<file path="config.mk">
export PLATFORM = ihp-sg13g2
export DESIGN_NAME = rgbw_mult_scheduler_flat
export DESIGN_NICKNAME = d
export VERILOG_FILES = /design/src/rtl/rgbw_pkg.sv /design/src/rtl/rgbw_mult_scheduler_if.sv /design/src/rtl/rgbw_mult_scheduler.sv /design/src/flat_wrapper.sv
export SDC_FILE = /design/constraint.sdc
export NUM_CORES = 1
export LEC_CHECK = 0
export ABC_AREA = 1
export ABC_CLOCK_PERIOD_IN_PS = 3100
export CAP_MARGIN = 20
export CELL_PAD_IN_SITES_DETAIL_PLACEMENT = 1
export CELL_PAD_IN_SITES_GLOBAL_PLACEMENT = 2
export CORE_ASPECT_RATIO = 1.1
export CORE_UTILIZATION = 43
export DETAILED_ROUTE_END_ITERATION = 10
export DONT_BUFFER_PORTS = 1
export PLACE_DENSITY_LB_ADDON = 0.1
export SLEW_MARGIN = 20
export SYNTH_ARGS = -nofsm -noshare
export SYNTH_HDL_FRONTEND = slang
export SYNTH_SLANG_ARGS = --single-unit
export TNS_END_PERCENT = 50
</file>
<file path="constraint.sdc">
create_clock -name clk -period 3.1 [get_ports clk]
set_clock_uncertainty 0.2 [all_clocks]
set_input_delay 0.31 -clock clk [delete_from_list [all_inputs] [get_ports clk]]
set_output_delay 0.31 -clock clk [all_outputs]
set_load 0.005 [all_outputs]
</file>
<file path="src/rtl/rgbw_pkg.sv">
`default_nettype none
// +----------------------------------------------------------------------+
// | Package     : rgbw_pkg                                               |
// | Description : Shared types and constants for the RGBW intensity      |
// |               scheduler (FSM encoding, channel order, rounding).     |
// | Revision    : 1.0 - initial release                                  |
// +----------------------------------------------------------------------+
package rgbw_pkg;

  typedef logic [7:0]  chan_t;
  typedef logic [15:0] prod_t;

  // Sequencer states
  typedef enum logic [2:0] {
    ST_IDLE   = 3'd0,
    ST_LOAD   = 3'd1,
    ST_WAIT   = 3'd2,
    ST_STORE  = 3'd3,
    ST_FINISH = 3'd4
  } state_t;

  // Channel processing order: red, green, blue, white
  localparam logic [1:0] CH_R = 2'd0;
  localparam logic [1:0] CH_G = 2'd1;
  localparam logic [1:0] CH_B = 2'd2;
  localparam logic [1:0] CH_W = 2'd3;

  localparam int          TIMEOUT_CYC_DEF = 64;
  localparam logic [16:0] ROUND_CONST     = 17'd128;

  // Round-to-nearest divide by 256 with saturation; the 17-bit sum keeps
  // the carry so that a full-scale product clamps instead of wrapping.
  function automatic chan_t scale_product(input prod_t res);
    logic [16:0] sum;
    sum = {1'b0, res} + ROUND_CONST;
    return sum[16] ? 8'hFF : sum[15:8];
  endfunction

endpackage
`default_nettype wire

</file>
<file path="src/rtl/rgbw_mult_scheduler_if.sv">
`default_nettype none
// +----------------------------------------------------------------------+
// | Interface   : rgbw_mult_scheduler_if                                 |
// | Description : Control, channel data and shared-multiplier handshake  |
// |               bundle of the RGBW scheduler.                          |
// | Revision    : 1.0 - initial release                                  |
// +----------------------------------------------------------------------+
interface rgbw_mult_scheduler_if;
  import rgbw_pkg::*;

  logic  clk_half;
  logic  start;
  chan_t lint;
  chan_t red_in;
  chan_t green_in;
  chan_t blue_in;
  chan_t white_in;

  chan_t mult_a;
  chan_t mult_b;
  logic  mult_ld;
  logic  mult_rdy;
  prod_t mult_res;

  chan_t red_out;
  chan_t green_out;
  chan_t blue_out;
  chan_t white_out;
  logic  busy;
  logic  done;
  logic  err;

  // Environment side: drives requests and the multiplier result
  modport master (
    output clk_half, start, lint, red_in, green_in, blue_in, white_in,
    output mult_rdy, mult_res,
    input  mult_a, mult_b, mult_ld,
    input  red_out, green_out, blue_out, white_out, busy, done, err
  );

  // Scheduler side
  modport slave (
    input  clk_half, start, lint, red_in, green_in, blue_in, white_in,
    input  mult_rdy, mult_res,
    output mult_a, mult_b, mult_ld,
    output red_out, green_out, blue_out, white_out, busy, done, err
  );

endinterface
`default_nettype wire

</file>
<file path="src/rtl/rgbw_mult_scheduler.sv">
`default_nettype none
// +----------------------------------------------------------------------+
// | Module      : rgbw_mult_scheduler                                    |
// | Description : Rescales four RGBW channels by a common intensity      |
// |               factor using one external 8x8 multiplier, one channel  |
// |               at a time, and commits all four results together.      |
// | Revision    : 1.0 - initial release                                  |
// +----------------------------------------------------------------------+
module rgbw_mult_scheduler
  import rgbw_pkg::*;
#(
  parameter int TIMEOUT_CYC = TIMEOUT_CYC_DEF
) (
  input  logic                 clk,
  input  logic                 reset,
  rgbw_mult_scheduler_if.slave bus
);

  localparam int              CNT_W    = $clog2(TIMEOUT_CYC + 1);
  localparam logic [CNT_W-1:0] CNT_LAST = CNT_W'(TIMEOUT_CYC - 1);

  state_t           state_q, state_d;
  logic [1:0]       idx_q, idx_d;
  chan_t            lint_q, lint_d;
  logic [3:0][7:0]  snap_q, snap_d;
  logic [3:0][7:0]  shadow_q, shadow_d;
  logic [3:0][7:0]  out_q, out_d;
  chan_t            res_q, res_d;
  logic [CNT_W-1:0] cnt_q, cnt_d;
  logic             busy_q, busy_d;
  logic             done_q, done_d;
  logic             err_q, err_d;

  logic  bypass;
  chan_t cur_val;
  logic  mult_phase;

  // Factors 0 and 255 are exact without the multiplier (255 would round down)
  assign bypass     = (lint_q == 8'h00) || (lint_q == 8'hFF);
  assign cur_val    = snap_q[idx_q];
  assign mult_phase = ((state_q == ST_LOAD) && !bypass) || (state_q == ST_WAIT);

  // Operands stay parked from LOAD until the result is taken; zero otherwise
  assign bus.mult_a  = mult_phase ? cur_val : 8'h00;
  assign bus.mult_b  = mult_phase ? lint_q  : 8'h00;
  // LOAD may span several clocks when clk_half is slow; pulse only on the enabled one
  assign bus.mult_ld = (state_q == ST_LOAD) && !bypass && bus.clk_half;

  assign bus.red_out   = out_q[CH_R];
  assign bus.green_out = out_q[CH_G];
  assign bus.blue_out  = out_q[CH_B];
  assign bus.white_out = out_q[CH_W];
  assign bus.busy      = busy_q;
  assign bus.done      = done_q;
  assign bus.err       = err_q;

  // Register bank; asynchronous reset aborts any sequence in flight
  always_ff @(posedge clk or posedge reset) begin
    if (reset) begin
      state_q  <= ST_IDLE;
      idx_q    <= CH_R;
      lint_q   <= '0;
      snap_q   <= '0;
      shadow_q <= '0;
      out_q    <= '0;
      res_q    <= '0;
      cnt_q    <= '0;
      busy_q   <= 1'b0;
      done_q   <= 1'b0;
      err_q    <= 1'b0;
    end else begin
      state_q  <= state_d;
      idx_q    <= idx_d;
      lint_q   <= lint_d;
      snap_q   <= snap_d;
      shadow_q <= shadow_d;
      out_q    <= out_d;
      res_q    <= res_d;
      cnt_q    <= cnt_d;
      busy_q   <= busy_d;
      done_q   <= done_d;
      err_q    <= err_d;
    end
  end

  // Next-state logic; everything holds on disabled cycles except done, which self-clears
  always_comb begin
    state_d  = state_q;
    idx_d    = idx_q;
    lint_d   = lint_q;
    snap_d   = snap_q;
    shadow_d = shadow_q;
    out_d    = out_q;
    res_d    = res_q;
    cnt_d    = cnt_q;
    busy_d   = busy_q;
    done_d   = 1'b0;
    err_d    = err_q;

    if (bus.clk_half) begin
      case (state_q)
        ST_IDLE: begin
          if (bus.start) begin
            lint_d  = bus.lint;
            snap_d  = {bus.white_in, bus.blue_in, bus.green_in, bus.red_in};
            idx_d   = CH_R;
            err_d   = 1'b0;
            busy_d  = 1'b1;
            cnt_d   = '0;
            state_d = ST_LOAD;
          end
        end

        ST_LOAD: begin
          cnt_d = '0;
          if (bypass) begin
            res_d   = (lint_q == 8'h00) ? 8'h00 : cur_val;
            state_d = ST_STORE;
          end else begin
            state_d = ST_WAIT;
          end
        end

        ST_WAIT: begin
          if (bus.mult_rdy) begin
            res_d   = scale_product(bus.mult_res);
            state_d = ST_STORE;
          end else if (cnt_q == CNT_LAST) begin
            // Abort: committed outputs are left untouched
            err_d   = 1'b1;
            done_d  = 1'b1;
            busy_d  = 1'b0;
            state_d = ST_IDLE;
          end else begin
            cnt_d = cnt_q + CNT_W'(1);
          end
        end

        ST_STORE: begin
          shadow_d[idx_q] = res_q;
          if (idx_q == CH_W) begin
            state_d = ST_FINISH;
          end else begin
            idx_d   = idx_q + 2'd1;
            state_d = ST_LOAD;
          end
        end

        ST_FINISH: begin
          out_d   = shadow_q;
          done_d  = 1'b1;
          busy_d  = 1'b0;
          state_d = ST_IDLE;
        end

        default: begin
          state_d = ST_IDLE;
        end
      endcase
    end
  end

endmodule
`default_nettype wire

</file>
<file path="src/flat_wrapper.sv">
// flat-port wrapper written by rule: the top's interface ports become plain ports
module rgbw_mult_scheduler_flat import rgbw_pkg::*;
#(
  parameter int TIMEOUT_CYC = TIMEOUT_CYC_DEF
)
  (clk, reset, bus_clk_half, bus_start, bus_lint, bus_red_in, bus_green_in, bus_blue_in, bus_white_in, bus_mult_rdy, bus_mult_res, bus_mult_a, bus_mult_b, bus_mult_ld, bus_red_out, bus_green_out, bus_blue_out, bus_white_out, bus_busy, bus_done, bus_err);
  rgbw_mult_scheduler_if bus_i ();
  input  logic clk;
  input  logic reset;
  input wire logic [$bits(bus_i.clk_half)-1:0] bus_clk_half;
  input wire logic [$bits(bus_i.start)-1:0] bus_start;
  input wire logic [$bits(bus_i.lint)-1:0] bus_lint;
  input wire logic [$bits(bus_i.red_in)-1:0] bus_red_in;
  input wire logic [$bits(bus_i.green_in)-1:0] bus_green_in;
  input wire logic [$bits(bus_i.blue_in)-1:0] bus_blue_in;
  input wire logic [$bits(bus_i.white_in)-1:0] bus_white_in;
  input wire logic [$bits(bus_i.mult_rdy)-1:0] bus_mult_rdy;
  input wire logic [$bits(bus_i.mult_res)-1:0] bus_mult_res;
  output wire logic [$bits(bus_i.mult_a)-1:0] bus_mult_a;
  output wire logic [$bits(bus_i.mult_b)-1:0] bus_mult_b;
  output wire logic [$bits(bus_i.mult_ld)-1:0] bus_mult_ld;
  output wire logic [$bits(bus_i.red_out)-1:0] bus_red_out;
  output wire logic [$bits(bus_i.green_out)-1:0] bus_green_out;
  output wire logic [$bits(bus_i.blue_out)-1:0] bus_blue_out;
  output wire logic [$bits(bus_i.white_out)-1:0] bus_white_out;
  output wire logic [$bits(bus_i.busy)-1:0] bus_busy;
  output wire logic [$bits(bus_i.done)-1:0] bus_done;
  output wire logic [$bits(bus_i.err)-1:0] bus_err;
  assign bus_i.clk_half = bus_clk_half;
  assign bus_i.start = bus_start;
  assign bus_i.lint = bus_lint;
  assign bus_i.red_in = bus_red_in;
  assign bus_i.green_in = bus_green_in;
  assign bus_i.blue_in = bus_blue_in;
  assign bus_i.white_in = bus_white_in;
  assign bus_i.mult_rdy = bus_mult_rdy;
  assign bus_i.mult_res = bus_mult_res;
  assign bus_mult_a = bus_i.mult_a;
  assign bus_mult_b = bus_i.mult_b;
  assign bus_mult_ld = bus_i.mult_ld;
  assign bus_red_out = bus_i.red_out;
  assign bus_green_out = bus_i.green_out;
  assign bus_blue_out = bus_i.blue_out;
  assign bus_white_out = bus_i.white_out;
  assign bus_busy = bus_i.busy;
  assign bus_done = bus_i.done;
  assign bus_err = bus_i.err;
  rgbw_mult_scheduler #(.TIMEOUT_CYC(TIMEOUT_CYC)) u_core (.clk(clk), .reset(reset), .bus(bus_i));
endmodule
</file>
==> results.yml <==
floorplan:
  die_area_um2: 36200
  n_tap_cell: 0
  design.core.area_um2: 23400
  ios: 113
  start_util_pct: 44.3
  die_w_um: 183
  num_rows: 42
  die_h_um: 198
power:
  p_leak_nw: 720
  seqPwrFrac_pct: 49.9
  clkPwrFrac_pct: 31.4
  switching_power_mw: 1.53
  p_comb_share_pct: 18.6
  internal_power_mw: 5.24
  finalPower_mw: 6.77
  powerDensity_nw_per_um2: 532
  swShare_pct: 22.6
  peakVddDrop_mv: 5.11
timing:
  hold_violations: 0
  grt_setup_unrepaired: "false"
  maxSlewViolCount: 0
  post-route-period-util_pct: 67.4
  drv_fanout: 1
  period_minus_slack_ps: 2090
  final.setup.worst_slack_ps: 1010
  max_freq_mhz: 478
  setup_tns_ps: 0
  setup_viol: 0
  slew-limit-headroom_pct: 83.6
  worstMarginPinSlew_ps: 412
clock_tree:
  cts_buffers: 49
  cts_num_sinks: 127
  cts_tree: "built"
  clk_transition_reported_paths_ps: 20
  clock-root-buffer: "buf_8"
  cts_buffer_depth: 3
  insertion_delay_ps: 360
  h-tree-depth: 5
yosys:
  syn_avg_cell_area_um2: 20.2
  yosys_warnings: 1
  synth_xor_area_share_pct: 0.560
  synth_comb_area_leader: "simple AND/OR/NAND/NOR gates"
  synth-simple-area-share_pct: 15.4
  synth_cell_types: 31
  syn_area_um2: 10400
  synthMuxAreaShare_pct: 12.2
  synth_compound_area_share_pct: 7.28
  ys_seq_area_share_pct: 60.0
  ys_seq_elements: 127
  synth_ff_type: "dfrbpq_1"
  syn_inst: 514
  syn-num-nets: 575
final_layout:
  multiInputGateArea_um2: 3680
  nFillCells: 1394
  finalNetCount: 703
  area_delta_synth_final_pct: 22.7
  antennaDiodeCount: 0
  layout-drive-gt1-share_pct: 13.7
  fin_util_pct: 54.4
  seqCellArea_um2: 6220
min_path:
  hp-start: "bus_mult_res[7]"
  min_to: "u_core.res_q[0]$_DFFE_PP0P_"
  min_path_type: "input port to register"
  holdPathStages: 4
critical_path:
  critPathArrivalTime_ps: 1580
  crit_fanout: 8
  r2r_slack_ps: 1220
  end_kind: "output port"
  r2r_cells: 10
  startpoint_type: "register"
  cp.required_ps: 2590
  crit_type: "register to output port"
  rr_endpoint: "u_core.snap_q[17]$_DFFE_PP0P_"
  worstReg2RegStart: "u_core.state_q[0]$_DFFE_PP0P_"
status:
  status: "finished with violations"
  violations: "max-fanout violations"
drt:
  dr.first_iter.drc_count: 166
  drtAntennaViolNets: 0
  wl_per_cell_um: 31.7
  wl_metal2_mm: 11.1
  dr_total_vias: 3957
  via_per_inst: 6.17
  first_pass_iters: 4
  wl_metal3_mm: 8.98
  drc: 0
  metal4_length_um: 183
  wl_mm: 20.3
place:
  dp_hpwl_mm: 14.9
  detailedPlace.worstSlack_ps: 1250
  place.gp.congestion: 0.564
  io_buffer_count: 0
grt:
  grt_pass1_wl_mm: 31.5
  antenna_found_initial: 0
  overflow: 0
  grt_max_degree: 17
  grt.total_usage_pct: 7.77
  first_global_vias: 4352
run:
  maxCapViolCount: 0
[sequential cells by signal, summed over array words and instances, names as in the netlist]
register / flops
u_core.bus.red_out: 8
u_core.shadow_q: 32
u_core.bus.busy: 1
u_core.idx_q: 2
u_core.bus.white_out: 8
u_core.state_q: 3
u_core.bus.done: 1
u_core.cnt_q: 7
u_core.bus.green_out: 8
u_core.snap_q: 32
u_core.bus.blue_out: 8
u_core.res_q: 8
u_core.bus.err: 1
u_core.lint_q: 8
[metal layers]
| layer | part of all wire, % | vias up | GRT usage, % |
|---|---|---|---|
| Metal5 | 0 | - | 0 |
| Metal4 | 0.90 | 0 | 0 |
| Metal3 | 44 | 29 | 12.2 |
| Metal2 | 55 | 1825 | 19.7 |
| Metal1 | - | 2103 | - |
[cell families after synthesis]
kind of cell | Yosys count
AOI/OAI and AO/OA | 80
xor gates and xnor gates | 4
buffers and inverters | 49
DFF | 127
muxes | 70
and+or+nand+nor | 184
[power by group through the flow]
stage	combinational, mW	clock [mW]	sequential [mW]
floorplan	0.995	0	3.31
global placement	1.20	0	3.39
detailed placement	1.23	0	3.41
CTS	1.28	2.15	3.39
global route	1.43	2.24	3.44
finish	1.26	2.13	3.38
[timing repair]
action | in CTS | in global routing
gates resized for setup | 0 | 0
endpoints found under the hold margin | 47 | 1
hold buffers | 46 | 1
setup buffers | 0 | 0
[cell usage after synthesis (all sizes together) (7+ instances only)]
| cell | number | share of area (%) |
|---|---|---|
| inv | 31 | 1.9 |
| a21oi | 26 | 2.4 |
| a22oi | 8 | 0.84 |
| o21ai | 45 | 3.9 |
| nor2b | 30 | 2.7 |
| nand2 | 93 | 7.1 |
| nor2 | 28 | 2.2 |
| mux2 | 70 | 12 |
| dfrbpq | 127 | 60 |
| buf | 18 | 2.7 |
| nand2b | 7 | 0.61 |
| nand3 | 13 | 1.1 |
[cell type report]
cell class	instances	area share (%)
Clock buffer	49	11.8
Clock inverter	1	0.0428
Inverter	31	1.51
Multi-Input combinational cell	338	28.9
Sequential cell	127	48.9
Timing Repair Buffer	95	8.77
[worst max-delay path, cell delays in order, from the launching register on]
cell,delay (ps)
dfrbpq_1,220
inv_2,60
nand3_1,330
and2_1,200
buf_1,140
buf_1,160
nor2b_1,110
[placed cells by master (no fill, tap or decap), types with 7 or more instances in the layout]
cell type        n
a21oi_1         24
a22oi_1          8
buf_1           48
buf_16          16
buf_8           33
dfrbpq_1       127
dlygate4sd3_1   47
inv_1           25
mux2_1          70
nand2_1         77
nand2_2         16
nand2b_1         7
nand3_1         13
nor2_1          20
nor2_2           8
nor2b_1         27
o21ai_1         45
[how the worst max path moves through the flow]
stage / cells after the start / slack, ps / from / endpoint
final: 6 / 1010 / u_core.state_q[0]$_DFFE_PP0P_ / bus_mult_b[6]
after detailed placement: 10 / 1250 / u_core.state_q[0]$_DFFE_PP0P_ / u_core.snap_q[17]$_DFFE_PP0P_
after global placement: 10 / 1290 / u_core.state_q[1]$_DFFE_PP0P_ / u_core.snap_q[25]$_DFFE_PP0P_
after global routing: 6 / 850 / u_core.state_q[0]$_DFFE_PP0P_ / bus_mult_b[0]
after CTS: 5 / 980 / u_core.state_q[1]$_DFFE_PP0P_ / bus_mult_b[5]
after floorplan: 1 / 210 / reset / u_core.bus.blue_out[0]$_DFFE_PP0P_
[per-stage QoR]
stage,area [um2],hold WS (ps),std cells
2_1_floorplan,10400,67.4,514
3_3_place_gp,10400,77.4,544
3_5_place_dp,10400,80.6,544
4_1_cts,12700,1.99,640
5_1_grt,12700,6.50,641
6_report,12700,7.75,641
Note: power is estimated with default switching activity, not from simulation.
